[config.mk]
export PLATFORM = ihp-sg13g2
export DESIGN_NAME = uart_tx
export DESIGN_NICKNAME = d
export VERILOG_FILES = /design/src/rtl/uart_tx.sv
export SDC_FILE = /design/constraint.sdc
export NUM_CORES = 1
export LEC_CHECK = 0
export BUFFER_PORTS_ARGS = -buffer_cell sg13g2_buf_4
export CAP_MARGIN = 0
export CORE_MARGIN = 18
export CORE_UTILIZATION = 30
export DETAILED_ROUTE_END_ITERATION = 10
export GPL_ROUTABILITY_DRIVEN = 0
export PLACE_DENSITY = 0.45
export SYNTH_ARGS = -nofsm -noshare
export SYNTH_HDL_FRONTEND = slang
export SYNTH_SLANG_ARGS = --single-unit
[constraint.sdc]
create_clock -name CLK -period 2.3 [get_ports CLK]
set_input_delay 0.46 -clock CLK [delete_from_list [all_inputs] [get_ports CLK]]
set_output_delay 0.46 -clock CLK [all_outputs]
set_load 0.02 [all_outputs]
[src/rtl/uart_tx.sv]
// uart_tx: serial UART transmitter.
// Sends one latched byte as start bit, LSB-first data bits, optional parity
// bit and stop bit. Each bit lasts P CLK cycles, where P is the latched Prescale
// value with 0 treated as 1. TX_OUT and BUSY come straight from flops, so the
// line never glitches and no input reaches an output combinationally.
module uart_tx #(
    parameter int DATA_WIDTH    = 8,
    parameter int PRESCALE_BITS = 5,
    parameter int CNT_BITS      = 4
) (
    input  logic                     CLK,
    input  logic                     RST,
    input  logic [DATA_WIDTH-1:0]    P_DATA,
    input  logic                     DATA_VALID,
    input  logic [PRESCALE_BITS-1:0] Prescale,
    input  logic                     PAR_EN,
    input  logic                     PAR_TYP,
    output logic                     TX_OUT,
    output logic                     BUSY
);

    typedef enum logic [2:0] {
        IDLE,
        START,
        DATA,
        PARITY,
        STOP
    } state_t;

    state_t                   state_q, state_d;
    logic [PRESCALE_BITS-1:0] presc_cnt_q, presc_cnt_d;
    logic [CNT_BITS-1:0]      bit_idx_q, bit_idx_d;
    logic                     tx_q, tx_d;
    logic                     busy_q, busy_d;

    // Copies of the frame inputs, taken on the accepting edge. They are the
    // only source of frame data and configuration until the frame ends.
    logic [DATA_WIDTH-1:0]    data_q;
    logic [PRESCALE_BITS-1:0] last_q;      // P-1, with Prescale 0 folded to P = 1
    logic                     par_en_q;
    logic                     par_typ_q;

    logic                     load;
    logic                     bit_done;
    logic                     parity_bit;
    logic [PRESCALE_BITS-1:0] prescale_last;
    logic [DATA_WIDTH-1:0]    data_shift;

    assign prescale_last = (Prescale == '0) ? '0 : Prescale - 1'b1;
    assign bit_done      = (presc_cnt_q == last_q);
    assign parity_bit    = (^data_q) ^ par_typ_q;
    assign data_shift    = data_q >> bit_idx_d;

    assign TX_OUT = tx_q;
    assign BUSY   = busy_q;

    // Next-state, counter and registered-output values for the frame FSM.
    always_comb begin
        // NOTE: every signal written here gets a default first; a path that
        // skips an assignment would otherwise infer a latch.
        state_d     = state_q;
        presc_cnt_d = presc_cnt_q;
        bit_idx_d   = bit_idx_q;
        load        = 1'b0;
        tx_d        = 1'b1;
        busy_d      = 1'b0;

        if (state_q != IDLE) begin
            presc_cnt_d = bit_done ? '0 : presc_cnt_q + 1'b1;
        end

        case (state_q)
            IDLE: begin
                if (DATA_VALID) begin
                    load        = 1'b1;
                    state_d     = START;
                    presc_cnt_d = '0;
                    bit_idx_d   = '0;
                end
            end
            START: begin
                if (bit_done) begin
                    state_d   = DATA;
                    bit_idx_d = '0;
                end
            end
            DATA: begin
                if (bit_done) begin
                    if (bit_idx_q == CNT_BITS'(DATA_WIDTH - 1)) begin
                        state_d = par_en_q ? PARITY : STOP;
                    end else begin
                        bit_idx_d = bit_idx_q + 1'b1;
                    end
                end
            end
            PARITY: begin
                if (bit_done) begin
                    state_d = STOP;
                end
            end
            STOP: begin
                if (bit_done) begin
                    state_d = IDLE;
                end
            end
            default: state_d = IDLE;
        endcase

        // The line level is a function of the state being entered, so the
        // registered TX_OUT changes on exactly the edge that starts each bit.
        case (state_d)
            IDLE:    tx_d = 1'b1;
            START:   tx_d = 1'b0;
            DATA:    tx_d = data_shift[0];
            PARITY:  tx_d = parity_bit;
            STOP:    tx_d = 1'b1;
            default: tx_d = 1'b1;
        endcase
        busy_d = (state_d != IDLE);
    end

    // State register, bit/prescale counters and registered outputs.
    always_ff @(posedge CLK or posedge RST) begin
        if (RST) begin
            state_q     <= IDLE;
            presc_cnt_q <= '0;
            bit_idx_q   <= '0;
            tx_q        <= 1'b1;
            busy_q      <= 1'b0;
        end else begin
            // NOTE: sequential state uses non-blocking assignments so every
            // flop samples pre-edge values regardless of statement order.
            state_q     <= state_d;
            presc_cnt_q <= presc_cnt_d;
            bit_idx_q   <= bit_idx_d;
            tx_q        <= tx_d;
            busy_q      <= busy_d;
        end
    end

    // Holding registers: capture the frame inputs on the accepting edge only.
    always_ff @(posedge CLK or posedge RST) begin
        if (RST) begin
            // NOTE: the holding registers are cleared too, so a frame aborted
            // by reset leaves no stale data or configuration behind.
            data_q    <= '0;
            last_q    <= '0;
            par_en_q  <= 1'b0;
            par_typ_q <= 1'b0;
        end else if (load) begin
            data_q    <= P_DATA;
            last_q    <= prescale_last;
            par_en_q  <= PAR_EN;
            par_typ_q <= PAR_TYP;
        end
    end

endmodule
==> results of run 1 <==
## per-layer routing
layer   global-route usage (%)  up-vias  part of all wire [%]
Metal1                       -      658                     -
Metal2                    9.64      530                    51
Metal3                    7.15       10                    48
Metal4                       0        0                  0.75
Metal5                       0        -                     0
## cell usage after synthesis
master	number	share of area, %
a21o_1	12	5.3
a21oi_1	5	1.6
a221oi_1	4	2.0
a22oi_1	2	0.75
and2_1	2	0.63
and3_1	2	0.88
and4_1	1	0.50
buf_1	2	0.50
dfrbpq_1	29	49
inv_1	18	3.4
mux2_1	13	8.2
nand2_1	8	2.0
nand2_2	1	0.38
nand2b_1	4	1.3
nand3_1	5	1.6
nand3b_1	3	1.3
nand4_1	2	0.75
nor2_1	11	2.8
nor2b_1	4	1.3
nor3_1	7	2.2
nor3_2	1	0.56
nor4_1	1	0.38
nor4_2	1	0.75
o21ai_1	8	2.5
or4_1	2	1.0
xnor2_1	11	5.5
xor2_1	6	3.0
## report_power, final
part | total [W] | internal, W | switching, W
logic | 0.000727 | 0.000378 | 0.000349
registers | 0.00110 | 0.000977 | 0.000127
clock network | 0.000277 | 0.000147 | 0.000130
total | 0.00211 | 0.00150 | 0.000606
## layout make-up
type                    count  area, um^2  share of cell area (%)
flip-flops and latches     29        1420                    42.6
inverters                  18        98.0                    2.94
clock buffers               9         131                    3.92
multi-input cells         116        1360                    40.7
repair buffers             24         312                    9.35
clock inverters             3        16.3                   0.489
## critical path, delay by kind of cell, from the launching register on
kind	cells	cell delay [ns]
DFF	1	0.25
xor gates and xnor gates	1	0.14
muxes	1	0.18
and+or+nand+nor	3	0.59
AOI/OAI and AO/OA	2	0.26
## final timing paths
check	slack [ns]	to	startpoint	depth (start not counted)
min	0.29	last_q[4]	last_q[4]	2
min reg2reg	0.29	last_q[4]	last_q[4]	2
max	0.73	TX_OUT	presc_cnt_q[1]	7
max in group asynchronous	1.42	data_q[0]	RST	3
max reg2reg	0.73	TX_OUT	presc_cnt_q[1]	7
min in group asynchronous	0.58	par_typ_q	RST	2
## state kept, by name, summed over array words and instances (netlist names)
register and count:
par_typ_q 1, last_q 5, bit_idx_q 4, BUSY 1
presc_cnt_q 5, state_q 3, TX_OUT 1, data_q 8
par_en_q 1
## logic make-up after synthesis
logic type,after synthesis,synth area share (%)
buf+inv,20,3.89
simple gates,55,18.2
compound gates,31,12.1
xor+xnor,17,8.53
flops,29,49.1
mux,13,8.16
## through the flow
stage / cells / hold WS [ns]
finish: 199 / 0.294
global route: 199 / 0.321
CTS: 199 / 0.298
detailed placement: 187 / 0.287
global placement: 187 / 0.295
floorplan: 165 / 0.270
## cell usage in the layout (no fill, tap or decap), drive strengths merged
cell and n:
buf 33, dfrbpq 29, inv 21, mux2 13, a21o 12, xnor2 11
nor2 11, nand2 9, o21ai 8, nor3 8, xor2 6, a21oi 5
nand3 5, nand2b 4, a221oi 4, nor2b 4, nand3b 3, and3 2
or4 2, a22oi 2, and2 2, nand4 2, nor4 2, and4 1
==> run summary, run 1 <==
status -> completed
share of layout cells above drive strength 1 -> 15.6%
net count after synthesis -> 183
drt total wl -> 4910 um
final routed DRC violation total -> 0
Core Util, Final -> 36.1%
pins over their fanout limit -> 0
Final Max Slew Viols -> 0
Detailed Routing Iterations Pass 1 -> 4
CTS Buf Count -> 9
buffer count from post-CTS setup fixing -> 0
critical path peak fanout -> 6
Initial Util -> 31.3%
TNS Setup -> 0 ns
Placed Area -> 3190 um^2
DIE AREA -> 18,000 um^2
overall power -> 0.00211 W
hold_buf cts -> 0
root buffer cell -> buf_4
Detail Route Antenna Nets -> 0
Synth Warn # -> 1
fin area -> 3340 um^2
Yosys reg bits -> 29
Rel. slew slack -> 89.1%
WP data required -> 2.39 ns
register area share after synthesis -> 49.1%
PortBufs -> 19
Max Cap Violations -> 0
Placement Setup Slack -> 0.740 ns
worst skew pair latency -> 0.22 ns
worst setup margin -> 0.731 ns
Final Hold Fails -> 0
unrepaired setup endpoints after global routing -> no
fmax -> 637 MHz
Layout fillers -> 601
HP Class -> flop to flop
Clock transition at path regs -> 0.04 ns
Final setup viols -> 0
syn avg cell area -> 17.5 um^2
Cell Chain, Critical Path -> xor2_1 > or4_1 > or4_1 > nand2_2 > mux2_1 > a221oi_1 > a221oi_1
fin crit share -> 68.2%
Die W -> 134 um
first-pass GRT wire length -> 7730 um
n_taps -> 0
DR WL Metal4 -> 37 um
Pwr Density -> 632 nW/um^2
Crit-path slowest cell -> or4_1
CP Launch Type -> flop
die height -> 134 um
Final min period -> 1.57 ns
GRT Residual Overflow -> 0
Mapped Cells -> 165
Syn-to-layout area delta -> 15.4%
TritonCTS clock tree -> done
WL Metal2 -> 2490 um
CTS max path bufs -> 2
Peak supply drop -> 2.17 mV
Metal3 wire length -> 2380 um
Mapped Area -> 2890 um^2
I/O pin cnt -> 20
Iteration-0 DRC Markers -> 48
htree depth -> 3
Resized cells post-CTS -> 0
NumNets Final -> 216
vias in the first global route -> 1,254
largest net degree at the start of global routing -> 9
clk sinks -> 29
CP endpoint kind -> flop
Worst-Margin Slew -> 0.274 ns
DR WL/cell -> 24.7 um
count of cell types in the netlist -> 27
LEAKAGE -> 384 nW
detailed-route vias per instance -> 6.02
vias -> 1,198
DP HPWL -> 3770 um
WP data arrival -> 1.66 ns
Largest stage delay, worst path -> 0.26 ns
GRT Total Usage -> 4.13%
antenna violations before repair -> 0
antenna fix cells -> 0
Worst Skew -> 0.00316 ns
row count -> 25
WS Path Type -> flop to flop
Core Region -> 9250 um^2
No activity file was read; power rests on OpenSTA's default activity.
==> run 2: changes to the inputs <==
- clock period: 2.3 -> 1.6 ns (I/O delays scaled with it)
==> run 2 against run 1 <==
  * Sequential power is 45% higher
  * Power is 47% higher
  * Non-clock buffer count is 9 higher
  * Setup slack worse by 0.64 ns
  * Critical path type unchanged
  * Final area is 2.3% higher
  * Sequential share of layout area is 0.79 points lower
  * Clock skew is 0.0010 ns higher
  * Utilization is 0.82 points higher
==> run summary, run 2 (synthesis gave the netlist of run 1 again) <==
pins over their fanout limit -> 0 (unchanged)
DR WL/cell -> 24.1 um (was 24.7 um)
WP data arrival -> 1.59 ns (was 1.66 ns)
Worst-Margin Slew -> 0.282 ns (was 0.274 ns)
Cell Chain, Critical Path -> xor2_1 > nor4_2 > a22oi_1 > a221oi_1 > nor2b_1 > a221oi_1 > a221oi_1 (was xor2_1 > or4_1 > or4_1 > nand2_2 > mux2_1 > a221oi_1 > a221oi_1)
hold_buf cts -> 0 (unchanged)
status -> completed (unchanged)
critical path peak fanout -> 6 (unchanged)
worst skew pair latency -> 0.22 ns (about the same)
TritonCTS clock tree -> done (unchanged)
Final Hold Fails -> 0 (unchanged)
antenna fix cells -> 0 (unchanged)
Core Region -> 9250 um^2 (unchanged)
Placement Setup Slack -> 0.0603 ns (was 0.740 ns)
CTS max path bufs -> 2 (unchanged)
CP Launch Type -> flop (unchanged)
Final setup viols -> 0 (unchanged)
Peak supply drop -> 5.56 mV (was 2.17 mV)
CP endpoint kind -> flop (unchanged)
depth of the worst hold-timing path -> 3 (was 2)
Syn-to-layout area delta -> 18.0% (was 15.4%)
LEAKAGE -> 379 nW (was 384 nW)
Rel. slew slack -> 88.7% (was 89.1%)
Crit path max-delay family -> compound AO/OA/AOI/OAI gates (was simple AND/OR/NAND/NOR gates)
Iteration-0 DRC Markers -> 52 (was 48)
vias -> 1,319 (was 1,198)
commonest non-fill, non-tap cell in the layout -> buf_4 (was dfrbpq_1)
final routed DRC violation total -> 0 (unchanged)
TNS Setup -> 0 ns (unchanged)
FF+latch area -> 1430 um^2 (was 1420 um^2)
DP HPWL -> 3980 um (was 3770 um)
WL Metal2 -> 2470 um (was 2490 um)
hold path start -> Prescale[4] (was last_q[4])
vias in the first global route -> 1,333 (was 1,254)
CTS Buf Count -> 9 (unchanged)
Final min period -> 1.51 ns (was 1.57 ns)
detailed-route vias per instance -> 6.34 (was 6.02)
row count -> 25 (unchanged)
Largest stage delay, worst path -> 0.29 ns (was 0.26 ns)
Crit-path slowest cell -> a221oi_1 (was or4_1)
share of layout cells above drive strength 1 -> 16.8% (was 15.6%)
Pwr Density -> 905 nW/um^2 (was 632 nW/um^2)
DIE AREA -> 18,000 um^2 (unchanged)
die height -> 134 um (unchanged)
WS Path Type -> flop to flop (unchanged)
n_taps -> 0 (unchanged)
GRT Residual Overflow -> 0 (unchanged)
I/O pin cnt -> 20 (unchanged)
fin crit share -> 94.2% (was 68.2%)
antenna violations before repair -> 0 (unchanged)
Crit path depth -> 7 (unchanged)
GRT Total Usage -> 4.18% (was 4.13%)
Detailed Routing Iterations Pass 1 -> 4 (unchanged)
largest net degree at the start of global routing -> 9 (unchanged)
worst setup margin -> 0.0930 ns (was 0.731 ns)
clk sinks -> 29 (unchanged)
fmax -> 664 MHz (was 637 MHz)
Worst R2R Path Depth -> 7 (unchanged)
root buffer cell -> buf_4 (unchanged)
Largest Register -> data_q (unchanged)
DR WL Metal4 -> 138 um (was 37 um)
Worst Skew -> 0.00418 ns (was 0.00316 ns)
worst path bufs/invs -> 0 (unchanged)
max reg flops -> 8 (unchanged)
Multi-input gate area -> 1360 um^2 (about the same)
drt total wl -> 5020 um (was 4910 um)
Crit Reg-Reg Startpoint -> presc_cnt_q[1] (unchanged)
Layout fillers -> 604 (was 601)
NumNets Final -> 225 (was 216)
Largest regs -> data_q (8), last_q (5), presc_cnt_q (5) (unchanged)
most frequent CP cell -> a221oi_1
HP Class -> input port to flop (was flop to flop)
WP data required -> 1.68 ns (was 2.39 ns)
Clock transition at path regs -> 0.04 ns (about the same)
Detail Route Antenna Nets -> 0 (unchanged)
Max Cap Violations -> 0 (unchanged)
Die W -> 134 um (unchanged)
Metal3 wire length -> 2410 um (was 2380 um)
Crit. Startpoint -> presc_cnt_q[1] (unchanged)
Final Max Slew Viols -> 0 (unchanged)
first-pass GRT wire length -> 8040 um (was 7730 um)
commonest cells after routing, fill and taps aside -> 28 x buf_4, 26 x dfrbpq_1, 21 x inv_1 (was 29 x dfrbpq_1, 28 x buf_4, 21 x inv_1)
PortBufs -> 19 (unchanged)
htree depth -> 3 (unchanged)
Initial Util -> 31.3% (unchanged)
unrepaired setup endpoints after global routing -> no (unchanged)
## run 2: cell type report
| class | instances | share of cell area (%) |
|---|---|---|
| Sequential cell | 29 | 41.8 |
| Multi-Input combinational cell | 116 | 40.0 |
| Timing Repair Buffer | 33 | 11.1 |
| Clock buffer | 9 | 3.83 |
| Inverter | 18 | 2.87 |
| Clock inverter | 3 | 0.478 |
## run 2: tightest hold or removal path, delay by kind of cell
kind,cells,cell delay [ns]
simple gates,1,0.04
buf+inv,1,0.06
compound gates,1,0.05
## run 2: stage by stage
step	utilization (%)	area, um^2	instances	power [W]	hold slack, ns
after floorplan	-	2890	165	0.00238	0.270
after global placement	34.9	3230	192	0.00267	0.291
after detailed placement	34.9	3230	192	0.00268	0.294
after CTS	36.5	3370	204	0.00308	0.276
after global routing	36.9	3410	208	0.00330	0.266
final	36.9	3410	208	0.00309	0.279
## run 2: final timing paths
kind / slack, ns / end
max in group asynchronous: 0.86 / bit_idx_q[3]
min in group asynchronous: 0.44 / presc_cnt_q[1]
setup / recovery: 0.09 / TX_OUT
hold / removal: 0.28 / last_q[4]
hold reg to reg: 0.30 / last_q[4]
setup reg to reg: 0.09 / TX_OUT
## run 2: power breakdown
part | total, W | internal (W) | switching [W]
registers | 0.00159 | 0.00141 | 0.000177
logic | 0.00112 | 0.000577 | 0.000539
clock network | 0.000386 | 0.000210 | 0.000175
total | 0.00309 | 0.00220 | 0.000891
## run 2: layer usage
layer / vias to the layer above / global-route usage, % / part of all wire [%]
Metal1: 681 / - / -
Metal2: 601 / 9.53 / 49
Metal3: 37 / 7.33 / 48
Metal4: 0 / 0.0788 / 2.7
Metal5: - / 0 / 0
## run 2: what timing repair did
| item | 4_1_cts | 5_1_grt |
|---|---|---|
| setup endpoints to repair | 0 | 1 |
| gates resized for setup | 0 | 4 |
| setup buffers | 0 | 4 |
==> run 3: changes to the inputs <==
- ABC_AREA: unset -> 1
==> run 3 against run 2 <==
  * Final cell count grew 12%
  * Utilization shrank 0.53 points
  * Sequential share of layout area grew 0.45 points
  * Fmax grew 13%
  * Clock skew is essentially flat
  * Sequential power is essentially flat
==> run summary, run 3 <==
Pwr Density -> 888 nW/um^2 (was 905 nW/um^2)
reg2reg end -> TX_OUT (unchanged)
PortBufs -> 19 (unchanged)
critical path peak fanout -> 8 (was 6)
n_taps -> 0 (unchanged)
first-pass GRT wire length -> 8060 um (was 8040 um)
Max Cap Violations -> 0 (unchanged)
worst skew pair latency -> 0.22 ns (about the same)
commonest non-fill, non-tap cell in the layout -> inv_1 (was buf_4)
GRT Total Usage -> 4.19% (was 4.18%)
ys flop type -> dfrbpq_1 (unchanged)
fin crit share -> 83.4% (was 94.2%)
Iteration-0 DRC Markers -> 68 (was 52)
fmax -> 749 MHz (was 664 MHz)
register area share after synthesis -> 48.9% (was 49.1%)
row count -> 25 (unchanged)
antenna violations before repair -> 0 (unchanged)
Layout fillers -> 612 (was 604)
CP endpoint kind -> flop (unchanged)
Mapped Area -> 2900 um^2 (was 2890 um^2)
pins over their fanout limit -> 0 (unchanged)
Yosys top cell by area -> dfrbpq_1 (unchanged)
top cells by count, synth -> 31 x nand2_1, 30 x inv_1, 29 x dfrbpq_1 (was 29 x dfrbpq_1, 18 x inv_1, 13 x mux2_1)
Cell Chain, Critical Path -> nor2_2 > nand2_1 > nor2_2 > inv_4 > nand3_1 > nand2_2 > nand2_1 > nand3_1 > nand3_1 > nand3_1 > nand2_1 > nand2_1 (was xor2_1 > nor4_2 > a22oi_1 > a221oi_1 > nor2b_1 > a221oi_1 > a221oi_1)
root buffer cell -> buf_4 (unchanged)
CTS Buf Count -> 9 (unchanged)
syn avg cell area -> 14.8 um^2 (was 17.5 um^2)
vias in the first global route -> 1,331 (was 1,333)
DIE AREA -> 18,100 um^2 (was 18,000 um^2)
worst hold path endpoint -> data_q[1] (was last_q[4])
share of layout cells above drive strength 1 -> 17.7% (was 16.8%)
LEAKAGE -> 381 nW (was 379 nW)
I/O pin cnt -> 20 (unchanged)
HP Class -> input port to flop (unchanged)
Initial Util -> 31.4% (was 31.3%)
CP Launch Type -> flop (unchanged)
largest net degree at the start of global routing -> 9 (unchanged)
Placed Area -> 3220 um^2 (was 3230 um^2)
Worst Skew -> 0.00404 ns (was 0.00418 ns)
Clock power frac -> 13.1% (was 12.5%)
Yosys reg bits -> 29 (unchanged)
Fin Hold WS -> 0.264 ns (was 0.279 ns)
post-synthesis simple-gate area fraction -> 23.8% (was 18.2%)
net count after synthesis -> 214 (was 183)
Final setup viols -> 0 (unchanged)
fin area -> 3360 um^2 (was 3410 um^2)
xor-xnor portion of the synthesized cell area -> 7.50% (was 8.53%)
worst path bufs/invs -> 1 (was 0)
NumNets Final -> 249 (was 225)
Syn-to-layout area delta -> 15.9% (was 18.0%)
max reg flops -> 8 (unchanged)
count of cell types in the netlist -> 23 (was 27)
share of total power in combinational logic -> 33.4% (was 36.1%)
Largest stage delay, worst path -> 0.22 ns (was 0.29 ns)
DR WL Metal4 -> 13 um (was 138 um)
most frequent cell after synthesis -> nand2_1 (was dfrbpq_1)
Resized cells post-CTS -> 0 (unchanged)
Mapped Cells -> 196 (was 165)
Die W -> 134 um (about the same)
unrepaired setup endpoints after global routing -> no (unchanged)
Largest Register -> data_q (unchanged)
internal power -> 0.00215 W (was 0.00220 W)
Top Metal Used -> Metal4 (unchanged)
Peak supply drop -> 11.4 mV (was 5.56 mV)
htree depth -> 3 (unchanged)
R2R Setup Slk -> 0.27 ns (was 0.09 ns)
GRT Residual Overflow -> 0 (unchanged)
top-area cell type share of the netlist area -> 48.9% (was 49.1%)
detailed-route vias per instance -> 5.53 (was 6.34)
switching power -> 0.000841 W (was 0.000891 W)
Crit Reg-Reg Startpoint -> state_q[1] (was presc_cnt_q[1])
WP data required -> 1.70 ns (was 1.68 ns)
die height -> 134 um (about the same)
drt total wl -> 4830 um (was 5020 um)
area fraction in compound gates after synthesis -> 10.2% (was 12.1%)
Final Hold Fails -> 0 (unchanged)
DR WL/cell -> 20.8 um (was 24.1 um)
clk sinks -> 29 (unchanged)
Clock transition at path regs -> 0.04 ns (about the same)
WS Path Type -> flop to flop (unchanged)
Largest regs -> data_q (8), last_q (5), presc_cnt_q (5) (unchanged)
Core Region -> 9250 um^2 (unchanged)
WL Metal2 -> 2400 um (was 2470 um)
hold path start -> P_DATA[1] (was Prescale[4])
CTS max path bufs -> 2 (unchanged)
multiplexer share of the synthesized area -> 2.50% (was 8.16%)
DP HPWL -> 3850 um (was 3980 um)
depth of the worst hold-timing path -> 3 (unchanged)
largest cells by area after synthesis -> dfrbpq_1 49%, nand2_1 7.8%, o21ai_1 7.2%, nand3_1 6.3%, xnor2_1 6.0% (was dfrbpq_1 49%, mux2_1 8.2%, xnor2_1 5.5%, a21o_1 5.3%, inv_1 3.4%)
antenna fix cells -> 0 (unchanged)
vias -> 1,283 (was 1,319)
buffer count from post-CTS setup fixing -> 0 (unchanged)
status -> completed (unchanged)
Net Sw Frac -> 28.2% (was 28.8%)
Detailed Routing Iterations Pass 1 -> 4 (unchanged)
largest family of logic cells by synthesized area -> simple AND/OR/NAND/NOR gates (unchanged)
hold_buf cts -> 0 (unchanged)
TritonCTS clock tree -> done (unchanged)
Metal3 wire length -> 2420 um (was 2410 um)
Crit path max-delay family -> simple AND/OR/NAND/NOR gates (was compound AO/OA/AOI/OAI gates)
overall power -> 0.00299 W (was 0.00309 W)
final routed DRC violation total -> 0 (unchanged)
Worst-Margin Slew -> 0.254 ns (was 0.282 ns)
WP data arrival -> 1.44 ns (was 1.59 ns)
Synth Warn # -> 1 (unchanged)
commonest cells after routing, fill and taps aside -> 33 x inv_1, 31 x nand2_1, 29 x dfrbpq_1 (was 28 x buf_4, 26 x dfrbpq_1, 21 x inv_1)
Rel. slew slack -> 89.9% (was 88.7%)
Crit-path slowest cell -> dfrbpq_1 (was a221oi_1)
Final Max Slew Viols -> 0 (unchanged)
Detail Route Antenna Nets -> 0 (unchanged)
Final min period -> 1.33 ns (was 1.51 ns)
Worst R2R Path Depth -> 12 (was 7)
TNS Setup -> 0 ns (unchanged)
Reg power frac -> 53.5% (was 51.4%)
## run 3: metal layers
metal	vias to the layer above	track usage (%)
Metal1	725	-
Metal2	550	9.61
Metal3	8	7.37
Metal4	0	0
Metal5	-	0
## run 3: worst max path at each step
stage                        start     end  slack, ns  cells after the start
global route            state_q[1]  TX_OUT       0.11                     12
detailed placement      DATA_VALID  TX_OUT       0.25                     12
floorplan           presc_cnt_q[0]  TX_OUT       0.45                     12
finish                  state_q[1]  TX_OUT       0.27                     12
global placement        state_q[2]  TX_OUT       0.27                     12
CTS                     state_q[1]  TX_OUT       0.25                     12
## run 3: cells by family after synthesis
kind of cell / after synthesis
compound gates: 32
xor+xnor: 15
buf+inv: 35
flops: 29
mux: 4
simple gates: 81
## run 3: per-stage QoR
stage	setup WS (ns)	std cells	utilization (%)
after floorplan	0.451	196	-
after global placement	0.268	220	34.8
after detailed placement	0.250	220	34.8
after CTS	0.251	232	36.4
after global routing	0.108	232	36.4
final	0.265	232	36.4
## run 3: final cells by class
cell class / instances / area (um^2) / share of cell area (%)
Inverter: 33 / 192 / 5.72
Clock inverter: 3 / 16.3 / 0.485
Timing Repair Buffer: 26 / 328 / 9.76
Multi-Input combinational cell: 132 / 1280 / 37.9
Sequential cell: 29 / 1420 / 42.2
Clock buffer: 9 / 131 / 3.88
## run 3: power by group through the flow
| stage | combinational (W) | clock, W | sequential [W] |
|---|---|---|---|
| final | 0.000996 | 0.000392 | 0.00160 |
| after detailed placement | 0.00100 | 0 | 0.00161 |
| after floorplan | 0.000797 | 0 | 0.00158 |
| after global routing | 0.00113 | 0.000444 | 0.00164 |
| after CTS | 0.00101 | 0.000412 | 0.00160 |
| after global placement | 0.00102 | 0 | 0.00161 |
## run 3: worst min-delay path: cells and delay by family
kind                   cells  cell delay [ns]
AO/OA/AOI/OAI              1             0.04
buffers and inverters      1             0.06
AND/OR/NAND/NOR            1             0.03
